**config.mk**
```make
export PLATFORM = asap7
export DESIGN_NAME = irrigation_zone_scheduler
export DESIGN_NICKNAME = d
export VERILOG_FILES = /design/src/rtl/irrigation_pkg.sv /design/src/rtl/rr_arbiter.sv /design/src/rtl/irrigation_zone_scheduler.sv
export SDC_FILE = /design/constraint.sdc
export NUM_CORES = 1
export LEC_CHECK = 0
export ABC_CLOCK_PERIOD_IN_PS = 310
export CORE_MARGIN = 1.2
export CORE_UTILIZATION = 50
export CORNER = TC
export DETAILED_ROUTE_END_ITERATION = 8
export DONT_BUFFER_PORTS = 1
export PLACE_DENSITY = 0.68
export SLEW_MARGIN = 10
export SYNTH_ARGS = -nofsm -noshare
export SYNTH_HDL_FRONTEND = slang
export SYNTH_SLANG_ARGS = --single-unit
export TNS_END_PERCENT = 50
```
**constraint.sdc**
```tcl
# times in ps, capacitances in fF
create_clock -name clk_50mhz -period 310 [get_ports clk_50mhz]
set_clock_uncertainty 20 [all_clocks]
set_input_delay 15.5 -clock clk_50mhz [delete_from_list [all_inputs] [get_ports clk_50mhz]]
set_output_delay 15.5 -clock clk_50mhz [all_outputs]
set_load 1 [all_outputs]
```
**src/rtl/irrigation_pkg.sv**
```systemverilog
// Shared encodings for the irrigation zone scheduler.
//  - state_t : scheduler states, numeric values visible on state_o
//  - mode_t  : irrigation mode latched at grant time
//  - SEC_W   : width of the seconds-remaining counter
//  - ZONE_W  : width of zone indices (covers up to 8 zones)
package irrigation_pkg;

    localparam int SEC_W  = 7;
    localparam int ZONE_W = 3;

    typedef enum logic [2:0] {
        ST_IDLE     = 3'd0,
        ST_FILL     = 3'd1,
        ST_IRRIGATE = 3'd2,
        ST_CLEAN    = 3'd3,
        ST_ALERT    = 3'd4
    } state_t;

    typedef enum logic {
        MODE_SPRINKLER = 1'b0,
        MODE_DRIP      = 1'b1
    } mode_t;

    // Converts a duration parameter in seconds to the counter width.
    function automatic logic [SEC_W-1:0] to_sec(input int unsigned s);
        return SEC_W'(s);
    endfunction

endpackage

```
**src/rtl/rr_arbiter.sv**
```systemverilog
// Combinational round-robin arbiter.
// Picks the first asserted request at or after ptr, wrapping past N-1 to 0.
//  req         in  N       request vector
//  ptr         in  ZONE_W  highest-priority index this round (must be < N)
//  grant_valid out 1       some request is asserted
//  grant_idx   out ZONE_W  index of the granted request (0 when none)
module rr_arbiter
    import irrigation_pkg::*;
#(
    parameter int N = 4
) (
    input  logic [N-1:0]      req,
    input  logic [ZONE_W-1:0] ptr,
    output logic              grant_valid,
    output logic [ZONE_W-1:0] grant_idx
);

    // Rotating a doubled copy puts req[ptr] at bit 0, so the lowest set bit
    // of the low N bits is the winner, offset back by ptr.
    logic [2*N-1:0] req_rot;
    assign req_rot = {req, req} >> ptr;

    always_comb begin
        // NOTE: every combinational output gets a default before any branch, so no latch is inferred.
        grant_valid = 1'b0;
        grant_idx   = '0;
        // Descending scan: the smallest offset is assigned last and wins.
        for (int k = N - 1; k >= 0; k--) begin
            if (req_rot[k]) begin
                grant_valid = 1'b1;
                grant_idx   = ZONE_W'((int'(ptr) + k) % N);
            end
        end
    end

endmodule

```
**src/rtl/irrigation_zone_scheduler.sv**
```systemverilog
// Multi-zone irrigation scheduler sharing one water line.
// Grants one dry zone at a time (round-robin) and runs FILL -> IRRIGATE -> CLEAN,
// parking in ALERT if pesticide is missing at the end of FILL.
//  clk_50mhz      in  clock, rising edge
//  init_pulse     in  synchronous active-high reset
//  tick_1hz_i     in  one-cycle seconds strobe
//  enable_i       in  allow new grants
//  zone_mask_i    in  per-zone request enable
//  soil_dry_i     in  per-zone soil-dry sensor (request)
//  air_dry_i      in  per-zone air-dry sensor  (drip mode with temp_hot_i)
//  temp_hot_i     in  per-zone high-temperature sensor
//  pesticide_ok_i in  pesticide present
//  state_o        out current state (IDLE=0 FILL=1 IRRIGATE=2 CLEAN=3 ALERT=4)
//  active_zone_o  out granted zone, valid while busy_o
//  mode_o         out 0 sprinkler / 1 drip, latched at grant
//  valve_o        out one-hot valve of the active zone during IRRIGATE
//  fill_o/clean_o out high in FILL / CLEAN
//  remaining_o    out seconds left in the timed state, 0 otherwise
//  alert_np_o     out high in ALERT
//  busy_o         out state_o != IDLE
//  done_o         out one-cycle pulse on CLEAN -> IDLE
module irrigation_zone_scheduler
    import irrigation_pkg::*;
#(
    parameter int N_ZONES     = 4,
    parameter int FILL_S      = 5,
    parameter int SPRINKLER_S = 20,
    parameter int DRIP_S      = 40,
    parameter int CLEAN_S     = 3
) (
    input  logic               clk_50mhz,
    input  logic               init_pulse,
    input  logic               tick_1hz_i,
    input  logic               enable_i,
    input  logic [N_ZONES-1:0] zone_mask_i,
    input  logic [N_ZONES-1:0] soil_dry_i,
    input  logic [N_ZONES-1:0] air_dry_i,
    input  logic [N_ZONES-1:0] temp_hot_i,
    input  logic               pesticide_ok_i,
    output logic [2:0]         state_o,
    output logic [ZONE_W-1:0]  active_zone_o,
    output logic               mode_o,
    output logic [N_ZONES-1:0] valve_o,
    output logic               fill_o,
    output logic               clean_o,
    output logic [SEC_W-1:0]   remaining_o,
    output logic               alert_np_o,
    output logic               busy_o,
    output logic               done_o
);

    state_t             state, nxt_state;
    logic [SEC_W-1:0]   rem, nxt_rem;
    logic [ZONE_W-1:0]  ptr, nxt_ptr;
    logic [ZONE_W-1:0]  zone, nxt_zone;
    mode_t              mode, nxt_mode;
    logic               nxt_done;

    logic [N_ZONES-1:0] req;
    logic [N_ZONES-1:0] drip_sh;
    logic               grant_valid;
    logic [ZONE_W-1:0]  grant_idx;
    logic               expire;
    logic [SEC_W-1:0]   irr_dur;

    assign req     = zone_mask_i & soil_dry_i;
    assign drip_sh = (air_dry_i & temp_hot_i) >> grant_idx;
    assign expire  = tick_1hz_i && (rem == SEC_W'(1));
    assign irr_dur = (mode == MODE_DRIP) ? to_sec(DRIP_S) : to_sec(SPRINKLER_S);

    rr_arbiter #(.N(N_ZONES)) u_arb (
        .req         (req),
        .ptr         (ptr),
        .grant_valid (grant_valid),
        .grant_idx   (grant_idx)
    );

    always_comb begin
        nxt_state = state;
        nxt_rem   = rem;
        nxt_ptr   = ptr;
        nxt_zone  = zone;
        nxt_mode  = mode;
        nxt_done  = 1'b0;
        case (state)
            ST_IDLE: begin
                // Sensors, mask and enable only matter here; later changes cannot
                // disturb a running zone.
                if (enable_i && grant_valid) begin
                    nxt_state = ST_FILL;
                    nxt_rem   = to_sec(FILL_S);
                    nxt_zone  = grant_idx;
                    nxt_mode  = mode_t'(drip_sh[0]);
                    nxt_ptr   = (grant_idx == ZONE_W'(N_ZONES - 1)) ? '0 : grant_idx + 1'b1;
                end
            end
            ST_FILL: begin
                if (expire) begin
                    if (pesticide_ok_i) begin
                        nxt_state = ST_IRRIGATE;
                        nxt_rem   = irr_dur;
                    end else begin
                        nxt_state = ST_ALERT;
                        nxt_rem   = '0;
                    end
                end else if (tick_1hz_i) begin
                    nxt_rem = rem - 1'b1;
                end
            end
            ST_IRRIGATE: begin
                if (expire) begin
                    nxt_state = ST_CLEAN;
                    nxt_rem   = to_sec(CLEAN_S);
                end else if (tick_1hz_i) begin
                    nxt_rem = rem - 1'b1;
                end
            end
            ST_CLEAN: begin
                if (expire) begin
                    nxt_state = ST_IDLE;
                    nxt_rem   = '0;
                    nxt_done  = 1'b1;
                end else if (tick_1hz_i) begin
                    nxt_rem = rem - 1'b1;
                end
            end
            ST_ALERT: begin
                // Timer frozen at 0; only pesticide arrival releases the zone.
                if (pesticide_ok_i) begin
                    nxt_state = ST_IRRIGATE;
                    nxt_rem   = irr_dur;
                end
            end
            default: begin
                nxt_state = ST_IDLE;
                nxt_rem   = '0;
            end
        endcase
    end

    // Decoded outputs are registered from the next-state values so they change
    // on the same edge as state_o.
    always_ff @(posedge clk_50mhz) begin
        // NOTE: reset is synchronous, so it is tested inside the clocked block with no edge in the sensitivity list.
        if (init_pulse) begin
            state      <= ST_IDLE;
            rem        <= '0;
            ptr        <= '0;
            zone       <= '0;
            mode       <= MODE_SPRINKLER;
            valve_o    <= '0;
            fill_o     <= 1'b0;
            clean_o    <= 1'b0;
            alert_np_o <= 1'b0;
            busy_o     <= 1'b0;
            done_o     <= 1'b0;
        end else begin
            // NOTE: state registers use non-blocking assignments so every register samples pre-edge values.
            state      <= nxt_state;
            rem        <= nxt_rem;
            ptr        <= nxt_ptr;
            zone       <= nxt_zone;
            mode       <= nxt_mode;
            valve_o    <= (nxt_state == ST_IRRIGATE) ? (N_ZONES'(1) << nxt_zone) : '0;
            fill_o     <= (nxt_state == ST_FILL);
            clean_o    <= (nxt_state == ST_CLEAN);
            alert_np_o <= (nxt_state == ST_ALERT);
            busy_o     <= (nxt_state != ST_IDLE);
            done_o     <= nxt_done;
        end
    end

    assign state_o       = state;
    assign remaining_o   = rem;
    assign active_zone_o = zone;
    assign mode_o        = mode;

endmodule

```
Word level (Yosys, flattened, before mapping):

Index checks and enable logic that the tools add are counted.

* flip-flop bits (word level): 26
* word-level logic and storage cells: 77

* eq/ne operators: 12
* mux-type cells: 28
* add/subtract/negate cells: 5
* bitwise gates (word level): 7
* shifts and indexed selects: 3
* reductions and logical operators: 11

Operators with widths (number)
* $mux 7: 6
* $mux 3: 13
* $pmux 7 s5: 1
* $eq 3x2->1 const B: 5
* $pmux 3 s5: 1
* $mux 6: 2
* $reduce_or 2->1: 5
* $and 4x4->4: 2
* $shr 8x3->4: 1
* $eq 7x1->1 const B: 1
* $sub 7x1->7 const B: 1
* $eq 3x1->1 const B: 2
* $eq 3x3->1 const B: 2
* $mux 1: 5
* $add 2x2->2 const B: 2
* $ne 2x2->1 const B: 2
* $reduce_and 2->1: 2
* $shl 1x3->4 const A: 1
* $shr 4x3->1: 1
* $add 3x1->3 const B: 1
* $and 1x1->1 const A: 3
* $logic_not 3->1: 1
* $reduce_bool 3->1: 1
* $add 2x1->2 const B: 1
* 2 further kinds: 4

Longest topological paths before layout:

Gate-level depths: netlist of run 1.

* depth in word-level cells: 12
* mapped depth: 8
* mapped depth without buffers: 6

Modules after synthesis:

From an unflattened synthesis of run 1, not the netlist that was laid out.

* cells, all modules: 214
* area, all modules: 24.349 µm²

By module, submodules not included
* irrigation_zone_scheduler: area each 20.485 µm², cells an instance 171, seq. area each 7.290 µm², instances 1
* rr_arbiter: area each 3.864 µm², cells an instance 43, seq. area each 0.000 µm², instances 1

Least setup slack after synthesis of run 1:

Ideal clock, no wire load.

* path kind: register to register
* from: register rem[3] (netlist: remaining_o[3])
* to: register valve_o[0]
* clock period less this slack: 295.9 ps
* path slack: 14.1 ps
* required time: 269.8 ps
* data arrival time: 255.7 ps
* path buffers: 1
* cell stages (with the launch flop): 7
* cells stage by stage: DFFHQNx1 AND4x2 AND4x2 BUFx4f XNOR2x2 AOI211x1 AND3x2

* cells in the longest elaborated chain, start to end: 7
* elaborated cells on any way between the ends: 9
* classes of those cells: 2 x eq/ne; 4 x mux; 1 x bitwise; 2 x reduce/logical

RTL lines
* start, declared: line irrigation_zone_scheduler.sv:53 `logic [SEC_W-1:0] rem, nxt_rem;`
* start signal, assigned: line irrigation_zone_scheduler.sv:160 `rem <= nxt_rem;`
* $eq 7x1->1 *: line irrigation_zone_scheduler.sv:68 `assign expire = tick_1hz_i && (rem == SEC_W'(1));`
* $logic_and 1x1->1 *: line irrigation_zone_scheduler.sv:68
* $mux 3, on equally long branches: line irrigation_zone_scheduler.sv:119, irrigation_zone_scheduler.sv:98, irrigation_zone_scheduler.sv:111
* $pmux 3 s5 *: line irrigation_zone_scheduler.sv:85 `case (state)`
* $eq 3x2->1 *: line irrigation_zone_scheduler.sv:164 `valve_o <= (nxt_state == ST_IRRIGATE) ? (N_ZONES'(1) << nxt_zone) : '0;`
* $not 1->1 (no line) *
* $reduce_or 2->1 (no line) *
* end signal, assigned: line irrigation_zone_scheduler.sv:164
* end, declared: line irrigation_zone_scheduler.sv:43 `output logic [N_ZONES-1:0] valve_o,`

Mark *: on every way between the ends. The rest lies on a longest branch, timed or not.
A chain may end at the register's enable or synchronous reset.

Final worst setup path of run 1:

* from: register ptr[1]
* to: register mode (netlist: mode_o)

* cells in the longest elaborated chain, start to end: 8
* elaborated cells on any way between the ends: 21
* classes of those cells: 3 x add/sub; 2 x shift; 8 x mux; 3 x bitwise; 5 x reduce/logical

RTL lines
* start, declared: line irrigation_zone_scheduler.sv:54 `logic [ZONE_W-1:0] ptr, nxt_ptr;`
* start signal, assigned: line irrigation_zone_scheduler.sv:161 `ptr <= nxt_ptr;`
* $add 2x2->2: line rr_arbiter.sv:31 `grant_idx = ZONE_W'((int'(ptr) + k) % N);`
* $reduce_or 2->1 (no line)
* $and 1x1->1 (no line)
* $mux 3 (4 in series): line rr_arbiter.sv:29 `if (req_rot[k]) begin`
* $shr 4x3->1: line irrigation_zone_scheduler.sv:67 `assign drip_sh = (air_dry_i & temp_hot_i) >> grant_idx;`
* end signal, assigned: line irrigation_zone_scheduler.sv:163 `mode <= nxt_mode;`
* end, declared: line irrigation_zone_scheduler.sv:56 `mode_t mode, nxt_mode;`

Parallel ways exist; a longest one is shown, timed or not.

==> results of run 1 <==
## flip-flops by register name, indices dropped and copies added (netlist names)
signal         flops
done_o             1
remaining_o        7
alert_np_o         1
clean_o            1
active_zone_o      3
valve_o            4
state_o            2
ptr                2
busy_o             1
mode_o             1
fill_o             1
## layout make-up
cell class,count,share of cell area [%]
sequential,24,27.7
clock buffer,3,0.867
clock inverter,1,0.289
timing repair buffer,32,9.88
tap,46,5.32
multi-input combinational,117,50.0
inverter,32,5.90
## synthesized netlist by cell type, types with 5 or more instances
master	number
AND2x2_ASAP7_75t_R	12
AO221x1_ASAP7_75t_R	6
AND3x1_ASAP7_75t_R	14
OA21x2_ASAP7_75t_R	5
AOI21x1_ASAP7_75t_R	5
OA211x2_ASAP7_75t_R	7
NOR2x1_ASAP7_75t_R	7
AO21x1_ASAP7_75t_R	13
XNOR2x2_ASAP7_75t_R	5
DFFHQNx1_ASAP7_75t_R	24
INVx1_ASAP7_75t_R	28
OR3x1_ASAP7_75t_R	5
NAND2x1_ASAP7_75t_R	12
## worst max-delay path: stages (launching register included)
cell and delay [ps]:
DFFHQNx1_ASAP7_75t_R 78, AO32x1_ASAP7_75t_R 38, OA221x2_ASAP7_75t_R 29, AO31x2_ASAP7_75t_R 26, AND3x1_ASAP7_75t_R 19, BUFx2_ASAP7_75t_R 18, AO21x1_ASAP7_75t_R 21, BUFx2_ASAP7_75t_R 18
AO222x2_ASAP7_75t_R 40
## stage by stage
stage          cells  hold slack [ps]
2_1_floorplan    180             2.96
3_3_place_gp     230            -8.29
3_5_place_dp     230            -7.81
4_1_cts          252             1.64
5_1_grt          255            0.895
6_report         255             2.73
## worst max-delay path by stage
stage	cells after the start	slack [ps]	to
6_report	8	8	mode_o
5_1_grt	8	1	mode_o
4_1_cts	8	8	mode_o
3_5_place_dp	6	18	remaining_o[5]
3_3_place_gp	6	23	remaining_o[5]
2_1_floorplan	6	14	valve_o[0]
## timing repair
action                    CTS  global route
hold endpoints to repair   24             1
setup buffers               0             0
hold buffers               18             3
## cells by family (layout without fill, tap and decap cells)
group	count (synthesis)	in the layout
XOR/XNOR	5	5
buffers and inverters	39	68
AO/OA/AOI/OAI	48	48
AND/OR/NAND/NOR	64	64
flip-flops	24	24
## power breakdown
group          switching (mW)  total [mW]  internal, mW  leakage, nW
combinational          0.0493       0.101        0.0520         15.7
clock                  0.0286      0.0400        0.0115        0.281
sequential            0.00875       0.113         0.104         5.34
## per-layer routing
layer,share of wire [%],global-route usage (%)
M2,35,13.5
M3,47,13.9
M4,13,3.67
M5,5.5,2.48
M6,0,0
M7,0,0
==> out/summary.log, run 1 <==
qor: status.run_status finished clean
qor: floorplanning.start_util 53.8%
qor: place.post_dp_cell_area 23.4 sq um
qor: drt.wirelength 452 um
qor: global_routing.grt_usage 6.86%
qor: timing.worst_pin_slew 80.6 ps
qor: yosys.yosys_warnings 1
qor: yosys.synth-main-ff-cell DFFHQNx1_ASAP7_75t_R
qor: worst_hold_path.worstHoldPathType in -> reg
qor: setup_path.worst_ep_arrival_time 339 ps
qor: global_routing.first_global_vias 1595
qor: timing.final_max_slew_viol_count 0
qor: place.weighted_congestion_reported_at_the_end_of_routability_driven_placement 0.507
qor: place.dp_worst_setup_slack 18.0 ps
qor: setup_path.regToRegStartpoint ptr[1]
qor: drt.routed-via-count 1705
qor: drt.count_of_unresolved_drc_violations_after_routing 0
qor: layout.design.final.nets 231
qor: yosys.synth_top_cell_by_area DFFHQNx1_ASAP7_75t_R
qor: clocking.cts_tree done
qor: yosys.library_cells_used_by_synthesis 34
qor: layout.antennaDiodeCount 0
qor: place.port-buffer-count 0
qor: yosys.synth_adder_area_share 0%
qor: setup_path.crit_required 347 ps
qor: layout.layout_commonest_cell INVx1_ASAP7_75t_R
qor: floorplanning.die_y 9.01 um
qor: worst_hold_path.min_to mode_o
qor: place.detailed_place_hpwl 353 um
qor: floorplanning.fp.dieW 9.01 um
qor: floorplanning.die-area 81.2 sq um
qor: yosys.synth-xor-area-share 3.67%
qor: yosys.synth_compound_gate_area_share 26.2%
qor: worst_hold_path.worst_hold_startpoint air_dry_i[0]
qor: yosys.postSynthAreaPerCell 0.121 sq um
qor: yosys.post-synth-top-area-fraction 32.0%
qor: layout.flow.area_growth_from_synthesis 15.5%
qor: power_and_ir_drop.irDropWorstVdd 2920 uV
qor: setup_path.critPathMaxFanout 6
qor: setup_path.r2r_setup_slack 8 ps
qor: setup_path.startpoint ptr[1]
qor: timing.period_needed 302 ps
qor: timing.clock.fmax 3310 MHz
qor: clocking.clockRootBuffer BUFx2_ASAP7_75t_R
qor: floorplanning.std_cell_rows 23
qor: drt.routed-wl-m4 57 um
qor: yosys.synthesis.instances 180
qor: yosys.synth.ff_latch_count 24
qor: setup_path.worst-r2r-cell-count 8
qor: yosys.synth-simple-area-share 27.9%
qor: timing.fin_ws 7.99 ps
qor: floorplanning.core 40.6 sq um
qor: drt.routed_via_density 6.69
qor: clocking.cts.htree.levels 1
qor: timing.grt_setup_unrepaired no
qor: timing.timing.final.crit_share 97.4%
qor: layout.regArea 7.00 sq um
qor: timing.final_hold_viol_count 0
qor: floorplanning.io-pin-count 44
qor: clocking.clock_sinks 24
qor: worst_hold_path.timing.hold.worst_path_depth 4
qor: layout.final.fill_count 241
qor: yosys.netlist_top_cells_area DFFHQNx1_ASAP7_75t_R, AND3x1_ASAP7_75t_R, INVx1_ASAP7_75t_R, AO21x1_ASAP7_75t_R, AND2x2_ASAP7_75t_R
qor: clocking.cts_buffers 3
qor: drt.routed-wl-m3 211 um
qor: global_routing.grt_pass1_wl 706 um
qor: drt.avgRoutedWirePerCell 1.77 um
qor: drt.route.antenna.remaining_nets 0
qor: global_routing.grt_overflow 0
qor: drt.drt_iter0_drc 19
qor: drt.wl_m2 158 um
qor: layout.layout-drive-gt1-share 40.2%
qor: setup_path.r2r-end mode_o
qor: layout.finish.instance_area 25.2 sq um
qor: setup_path.timing.critical_path.from_type flop
qor: yosys.synth_comb_area_leader simple AND/OR/NAND/NOR gates
qor: power_and_ir_drop.power.density_cell_area 10100 nW/um^2
qor: power_and_ir_drop.totalPowerFinal 0.255 mW
qor: yosys.synth.yosys.seq_area_share 32.0%
qor: yosys.syn_area 21.8 sq um
qor: timing.final_count_of_negative_setup_slack_endpoints 0
qor: clocking.clk_latency_worst_skew_pair 51 ps
qor: timing.slew-limit-headroom 74.8%
qor: clocking.ctsResizeCount 0
qor: power_and_ir_drop.p_leak 21.3 nW
qor: layout.layout.cells.most_common_list INVx1_ASAP7_75t_R, DFFHQNx1_ASAP7_75t_R, BUFx2_ASAP7_75t_R
qor: flow_run.drv.max_cap_violation_count 0
qor: setup_path.cp-end-kind flop
qor: clocking.ctsLongestPathBuffers 2
qor: global_routing.grt_max_degree 15
qor: clocking.clk_pin_slew 44 ps
qor: layout.multiInputGateArea 12.6 sq um
qor: yosys.mappedNetlistNets 201
qor: layout.finish.utilization 62.2%
qor: setup_path.worst-setup-path-type reg -> reg
qor: drt.drt_pass1_iterations 2
qor: yosys.ys_async_sr_fraction 0%
qor: timing.aggregate_negative_setup_slack 0 ps
Power figures use the tool's default switching activity.
==> inputs of run 2 (changes only) <==
--- a/config.mk
+++ b/config.mk
@@ -6,5 +6,5 @@
 export NUM_CORES = 1
 export LEC_CHECK = 0
-export ABC_CLOCK_PERIOD_IN_PS = 310
+export ABC_CLOCK_PERIOD_IN_PS = 250
 export CORE_MARGIN = 1.2
 export CORE_UTILIZATION = 50
@@ -12,5 +12,5 @@
 export DETAILED_ROUTE_END_ITERATION = 8
 export DONT_BUFFER_PORTS = 1
-export PLACE_DENSITY = 0.68
+export PLACE_DENSITY = 0.7
 export SLEW_MARGIN = 10
 export SYNTH_ARGS = -nofsm -noshare
==> constraint.sdc (replaced) <==
# times in ps, capacitances in fF
create_clock -name clk_50mhz -period 250 [get_ports clk_50mhz]
set_clock_uncertainty 20 [all_clocks]
set_input_delay 50 -clock clk_50mhz [delete_from_list [all_inputs] [get_ports clk_50mhz]]
set_output_delay 50 -clock clk_50mhz [all_outputs]
set_load 1 [all_outputs]
==> out/summary.log, run 2 (synthesis results as in run 1) <==
qor: place.post-place-cells 249 [+8.3%]
qor: drt.routed-via-count 1748 [+2.5%]
qor: place.post_dp_cell_area 25.1 sq um [+7.4%]
qor: worst_hold_path.worstHoldPathType in -> reg
qor: floorplanning.fp.dieW 9.01 um [unchanged]
qor: setup_path.critPathMaxFanout 4 [-2]
qor: layout.layout.cells.most_common_list BUFx3_ASAP7_75t_R, INVx1_ASAP7_75t_R, DFFHQNx1_ASAP7_75t_R
qor: layout.layout_commonest_cell BUFx3_ASAP7_75t_R
qor: timing.fin_ws -34.3 ps [-42.3 ps]
qor: place.port-buffer-count 0 [unchanged]
qor: layout.design.final.nets 238 [+3.0%]
qor: setup_path.r2r-end valve_o[1]
qor: status.violations setup timing
qor: power_and_ir_drop.power.internal 0.226 mW [+35%]
qor: layout.flow.area_growth_from_synthesis 22.3%
qor: global_routing.first_global_vias 1700 [+6.6%]
qor: setup_path.worst_ep_arrival_time 303 ps [-36 ps]
qor: power_and_ir_drop.power_frac_seq 41.3% [-3.2 points]
qor: layout.layout-drive-gt1-share 45.4% [+5.2 points]
qor: clocking.ctsLongestPathBuffers 2 [unchanged]
qor: drt.routed_via_density 6.67 [-0.22%]
qor: floorplanning.start_util 53.8% [unchanged]
qor: setup_path.cp-end-kind flop
qor: global_routing.grt_overflow 0 [unchanged]
qor: setup_path.worst-r2r-cell-count 6 [-2]
qor: layout.largest_register_ff_count 7 [unchanged]
qor: place.weighted_congestion_reported_at_the_end_of_routability_driven_placement 0.503 [-0.81%]
qor: layout.multiInputGateArea 12.9 sq um [+2.7%]
qor: drt.route.antenna.remaining_nets 0 [unchanged]
qor: timing.final_hold_viol_count 0 [unchanged]
qor: floorplanning.die-area 81.2 sq um [unchanged]
qor: setup_path.r2r_setup_slack -34 ps [-42 ps]
qor: flow_run.drv.max_cap_violation_count 0 [unchanged]
qor: timing.worst_pin_slew 68.8 ps [-11.8 ps]
qor: clocking.clock_sinks 24 [unchanged]
qor: power_and_ir_drop.p_clk_share 14.9% [-0.8 points]
qor: drt.avgRoutedWirePerCell 1.76 um [-0.73%]
qor: floorplanning.core 40.6 sq um [unchanged]
qor: floorplanning.io-pin-count 44 [unchanged]
qor: power_and_ir_drop.comb_power_share 43.9% [+4.1 points]
qor: power_and_ir_drop.total_switching_power 0.112 mW [+29%]
qor: setup_path.regToRegStartpoint remaining_o[5]
qor: place.detailed_place_hpwl 367 um [+4.0%]
qor: layout.antennaDiodeCount 0 [unchanged]
qor: timing.final_count_of_negative_setup_slack_endpoints 23 [+23]
qor: clocking.clk_pin_slew 44 ps [about the same]
qor: drt.drt_pass1_iterations 3 [+1]
qor: clocking.cts_tree done
qor: global_routing.grt_usage 7.24% [+0.38 points]
qor: setup_path.startpoint remaining_o[5]
qor: layout.finish.instance_area 26.7 sq um [+5.9%]
qor: setup_path.worst-setup-path-type reg -> reg
qor: power_and_ir_drop.power.switching_fraction 33.1% [-0.89 points]
qor: layout.regArea 7.03 sq um [+0.42%]
qor: power_and_ir_drop.irDropWorstVdd 4490 uV [+54%]
qor: timing.clock.fmax 3520 MHz [+6.2%]
qor: timing.final_max_slew_viol_count 0 [unchanged]
qor: timing.slew-limit-headroom 78.5% [+3.7 points]
qor: global_routing.grt_pass1_wl 759 um [+7.5%]
qor: layout.final.fill_count 231 [-4.1%]
qor: drt.drt_iter0_drc 24 [+5]
qor: timing.period_needed 284 ps [-17.7 ps]
qor: clocking.clockRootBuffer BUFx2_ASAP7_75t_R
qor: global_routing.grt_max_degree 15 [unchanged]
qor: setup_path.setup.worst_path.end valve_o[1]
qor: status.run_status complete, but fails checks
qor: power_and_ir_drop.p_leak 25.0 nW [+17%]
qor: drt.wirelength 461 um [+2.0%]
qor: power_and_ir_drop.power.density_cell_area 12700 nW/um^2 [+26%]
qor: timing.timing.final.crit_share 114% [+16 points]
qor: setup_path.crit_required 269 ps [-78 ps]
qor: drt.count_of_unresolved_drc_violations_after_routing 0 [unchanged]
qor: layout.layout.cells.non_filler 262 [+2.7%]
qor: clocking.clk_latency_worst_skew_pair 50 ps [about the same]
qor: clocking.cts_buffers 3 [unchanged]
qor: floorplanning.die_y 9.01 um [unchanged]
qor: clocking.cts.htree.levels 1 [unchanged]
qor: floorplanning.std_cell_rows 23 [unchanged]
qor: layout.finish.utilization 65.8% [+3.7 points]
qor: setup_path.timing.critical_path.from_type flop
qor: timing.grt_setup_unrepaired yes
[run 2: critical path, stage by stage (launching register included)]
cell and delay [ps]:
DFFHQNx1_ASAP7_75t_R 67, AND4x1_ASAP7_75t_R 37, AND5x2_ASAP7_75t_R 37, NAND2x1_ASAP7_75t_R 10, OA211x2_ASAP7_75t_R 40, AOI211x1_ASAP7_75t_R 27
AND3x2_ASAP7_75t_R 34
[run 2: cell type report]
cell class              count  share of cell area, %
well taps                  46                   5.02
flip-flops and latches     24                   26.3
repair buffers             39                   13.5
clock inverters             1                  0.273
inverters                  32                   5.62
multi-input cells         117                   48.5
clock buffers               3                  0.819
[run 2: power groups by stage]
stage	combinational (mW)	sequential (mW)	clock (mW)
detailed placement	0.136	0.145	0
CTS	0.147	0.139	0.0506
global placement	0.134	0.144	0
finish	0.149	0.140	0.0503
floorplan	0.103	0.145	0
global route	0.156	0.140	0.0537
[run 2: what timing repair did]
action                                  CTS  global route
hold buffers                              3             0
setup buffers                             5             1
resized for setup                        11             1
pin swaps                                16             8
gates cloned                              0             0
endpoints found under the setup margin   24            25
endpoints found under the hold margin    12             0
[run 2: worst min path at each step]
stage                              start  slack (ps)         end  cells after the start
after floorplan           pesticide_ok_i          37  alert_np_o                      2
after global placement        init_pulse          27      busy_o                      1
after detailed placement      init_pulse          27      busy_o                      1
after CTS                     init_pulse           2      mode_o                      3
after global routing          init_pulse           1      mode_o                      3
final                         init_pulse           2      mode_o                      3
[run 2: per-stage QoR]
| step | total power, mW | TNS, ps | setup slack, ps | hold slack (ps) |
|---|---|---|---|---|
| 3_5_place_dp | 0.281 | -403 | -36.7 | 26.8 |
| 6_report | 0.338 | -403 | -34.3 | 2.40 |
| 5_1_grt | 0.350 | -519 | -37.8 | 1.08 |
| 2_1_floorplan | 0.248 | -345 | -41.2 | 37.5 |
| 3_3_place_gp | 0.279 | -341 | -31.3 | 26.6 |
| 4_1_cts | 0.337 | -349 | -31.4 | 2.06 |
[run 2: routing by layer]
layer	track usage, %	up-vias	wire (um)
M2	14.1	922	167
M6	0	0	0
M4	3.42	23	54
M7	0	-	0
M5	2.16	0	21
M3	15.5	112	218
M1	-	691	-
==> inputs of run 3 (changes only) <==
Settings changed: CORE_MARGIN 1.2 to 1, CTS_BUF_LIST from default to BUFx2_ASAP7_75t_R.
==> out/summary.log, run 3 (synthesis results as in run 1) <==
qor: floorplanning.std_cell_rows 24 [+4.3%]
qor: timing.period_needed 284 ps [-0.404 ps]
qor: status.run_status complete, but fails checks
qor: timing.fin_ws -33.9 ps [+0.404 ps]
qor: timing.final_hold_viol_count 0 [unchanged]
qor: global_routing.grt_use_m3 15.3% [-0.16 points]
qor: worst_hold_path.timing.hold.worst_path_depth 2 [-1]
qor: timing.final_max_slew_viol_count 0 [unchanged]
qor: setup_path.critPathMaxFanout 4 [unchanged]
qor: global_routing.grt_usage 7.66% [+0.41 points]
qor: global_routing.grt_max_degree 15 [unchanged]
qor: drt.routed-via-count 1715 [-1.9%]
qor: timing.grt_setup_unrepaired yes
qor: global_routing.grt-busiest-layer M3
qor: floorplanning.core 42.3 sq um [+4.3%]
qor: drt.routed_via_density 6.57 [-1.5%]
qor: setup_path.regToRegStartpoint remaining_o[2]
qor: floorplanning.die-area 74.1 sq um [-8.7%]
qor: floorplanning.fp.dieW 8.61 um [-4.4%]
qor: layout.final.fill_count 254 [+10%]
qor: timing.final_count_of_negative_setup_slack_endpoints 21 [-8.7%]
qor: clocking.cts_tree done
qor: layout.design.final.nets 235 [-1.3%]
qor: layout.antennaDiodeCount 0 [unchanged]
qor: drt.count_of_unresolved_drc_violations_after_routing 0 [unchanged]
qor: timing.clock.fmax 3520 MHz [+0.14%]
qor: power_and_ir_drop.totalPowerFinal 0.340 mW [+0.52%]
qor: setup_path.r2r-end valve_o[3]
qor: drt.drt_iter0_drc 33 [+38%]
qor: global_routing.grt.m2_usage 15.1% [+1.0 points]
qor: layout.layout.cells.most_common_list BUFx3_ASAP7_75t_R, INVx1_ASAP7_75t_R, DFFHQNx1_ASAP7_75t_R
qor: global_routing.m4_layer_usage_reported_by_global_route 3.13% [-0.29 points]
qor: clocking.clk_pin_slew 44 ps [about the same]
qor: clocking.clk_latency_worst_skew_pair 51 ps [about the same]
qor: worst_hold_path.min_to busy_o
qor: floorplanning.io-pin-count 44 [unchanged]
qor: layout.layout_commonest_cell BUFx3_ASAP7_75t_R
qor: power_and_ir_drop.irDropWorstVdd 3180 uV [-29%]
qor: layout.finish.instance_area 26.6 sq um [-0.49%]
qor: timing.slew-limit-headroom 79.0% [+0.54 points]
qor: clocking.clock_sinks 24 [unchanged]
qor: drt.avgRoutedWirePerCell 1.71 um [-2.7%]
qor: layout.flow.area_growth_from_synthesis 21.7%
qor: global_routing.first_global_vias 1702 [+0.12%]
qor: setup_path.crit_required 270 ps [about the same]
qor: status.violations setup timing
qor: layout.layout-drive-gt1-share 45.5% [+0.17 points]
qor: flow_run.drv.max_cap_violation_count 0 [unchanged]
qor: clocking.ctsLongestPathBuffers 2 [unchanged]
qor: floorplanning.start_util 51.6% [-2.2 points]
qor: layout.largest_register_ff_count 7 [unchanged]
qor: setup_path.r2r_setup_slack -34 ps [about the same]
qor: drt.wirelength 447 um [-3.0%]
qor: power_and_ir_drop.power.density_cell_area 12800 nW/um^2 [+1.0%]
qor: setup_path.timing.critical_path.from_type flop
qor: place.detailed_place_hpwl 361 um [-1.7%]
qor: global_routing.grt_pass1_wl 735 um [-3.2%]
qor: place.weighted_congestion_reported_at_the_end_of_routability_driven_placement 0.494 [-1.9%]
qor: place.port-buffer-count 0 [unchanged]
qor: place.post_dp_cell_area 25.3 sq um [+0.46%]
qor: setup_path.worst-r2r-cell-count 6 [unchanged]
qor: clocking.cts_buffers 3 [unchanged]
qor: floorplanning.die_y 8.61 um [-4.4%]
qor: clocking.cts.htree.levels 1 [unchanged]
qor: clocking.clockRootBuffer BUFx2_ASAP7_75t_R
qor: drt.route.antenna.remaining_nets 0 [unchanged]
qor: power_and_ir_drop.p_leak 24.5 nW [-1.9%]
qor: timing.timing.final.crit_share 114% [-0.16 points]
qor: timing.worst_pin_slew 67.0 ps [-1.74 ps]
qor: worst_hold_path.worst_hold_startpoint init_pulse
qor: worst_hold_path.worstHoldPathType in -> reg
qor: drt.drt_pass1_iterations 3 [unchanged]
qor: setup_path.worst-setup-path-type reg -> reg
qor: global_routing.grt_overflow 0 [unchanged]
qor: setup_path.worst_ep_arrival_time 304 ps [about the same]
qor: place.dp_worst_setup_slack -36.8 ps [-0.122 ps]
qor: timing.hold_ws 2.85 ps [+0.449 ps]
qor: setup_path.cp-end-kind flop
run 3: cell count changes in the layout (fill, tap and decap cells not counted):
cell	change
AO22x1_ASAP7_75t_R	-1
AO22x2_ASAP7_75t_R	+1
NAND2x1_ASAP7_75t_R	-1
NAND2x2_ASAP7_75t_R	+1
BUFx3_ASAP7_75t_R	-3
run 3: per-layer routing:
metal	share of wire, %	wire length [um]
M7	0	0
M4	11	48
M3	47	210
M2	35	158
M5	6.5	29
M6	0	0
run 3: how the worst max path moves through the flow:
stage | startpoint | to | slack [ps] | cells past startpoint
2_1_floorplan | remaining_o[5] | valve_o[0] | -41 | 6
3_3_place_gp | remaining_o[2] | valve_o[0] | -32 | 6
3_5_place_dp | remaining_o[2] | valve_o[1] | -37 | 6
4_1_cts | remaining_o[2] | valve_o[1] | -31 | 6
5_1_grt | remaining_o[2] | valve_o[3] | -38 | 6
6_report | remaining_o[2] | valve_o[3] | -34 | 6
run 3: metrics by stage:
step / TNS [ps] / util (%) / std cells
3_5_place_dp: -397 / 59.6 / 251
3_3_place_gp: -325 / 59.6 / 251
4_1_cts: -367 / 61.9 / 260
5_1_grt: -488 / 62.8 / 261
2_1_floorplan: -345 / - / 180
6_report: -368 / 62.8 / 261
run 3: layout make-up:
type	instances	area, sq um	share of cell area [%]
clock buffers	3	0.219	0.823
flip-flops and latches	24	7.03	26.4
multi-input cells	117	13.0	49.0
inverters	32	1.50	5.65
clock inverters	1	0.0729	0.274
well taps	48	1.40	5.27
repair buffers	36	3.34	12.6
run 3: timing repair:
action	CTS	global route
setup buffers	2	1
hold endpoints to repair	12	0
endpoints found under the setup margin	21	23
resized for setup	6	6
hold buffers	3	0
pin swaps	22	7
run 3: worst max-delay path, cell delays in order, from the launching register on:
cell and delay (ps):
DFFHQNx1_ASAP7_75t_R 70, AND4x1_ASAP7_75t_R 37, AND5x2_ASAP7_75t_R 37, NAND2x1_ASAP7_75t_R 9
OA211x2_ASAP7_75t_R 38, AOI211x1_ASAP7_75t_R 28, AND3x2_ASAP7_75t_R 34
run 3: power breakdown:
group | leakage (nW) | internal, mW | switching, mW | total [mW]
clock | 0.281 | 0.0142 | 0.0362 | 0.0505
combinational | 18.7 | 0.0828 | 0.0667 | 0.149
sequential | 5.44 | 0.130 | 0.0103 | 0.140
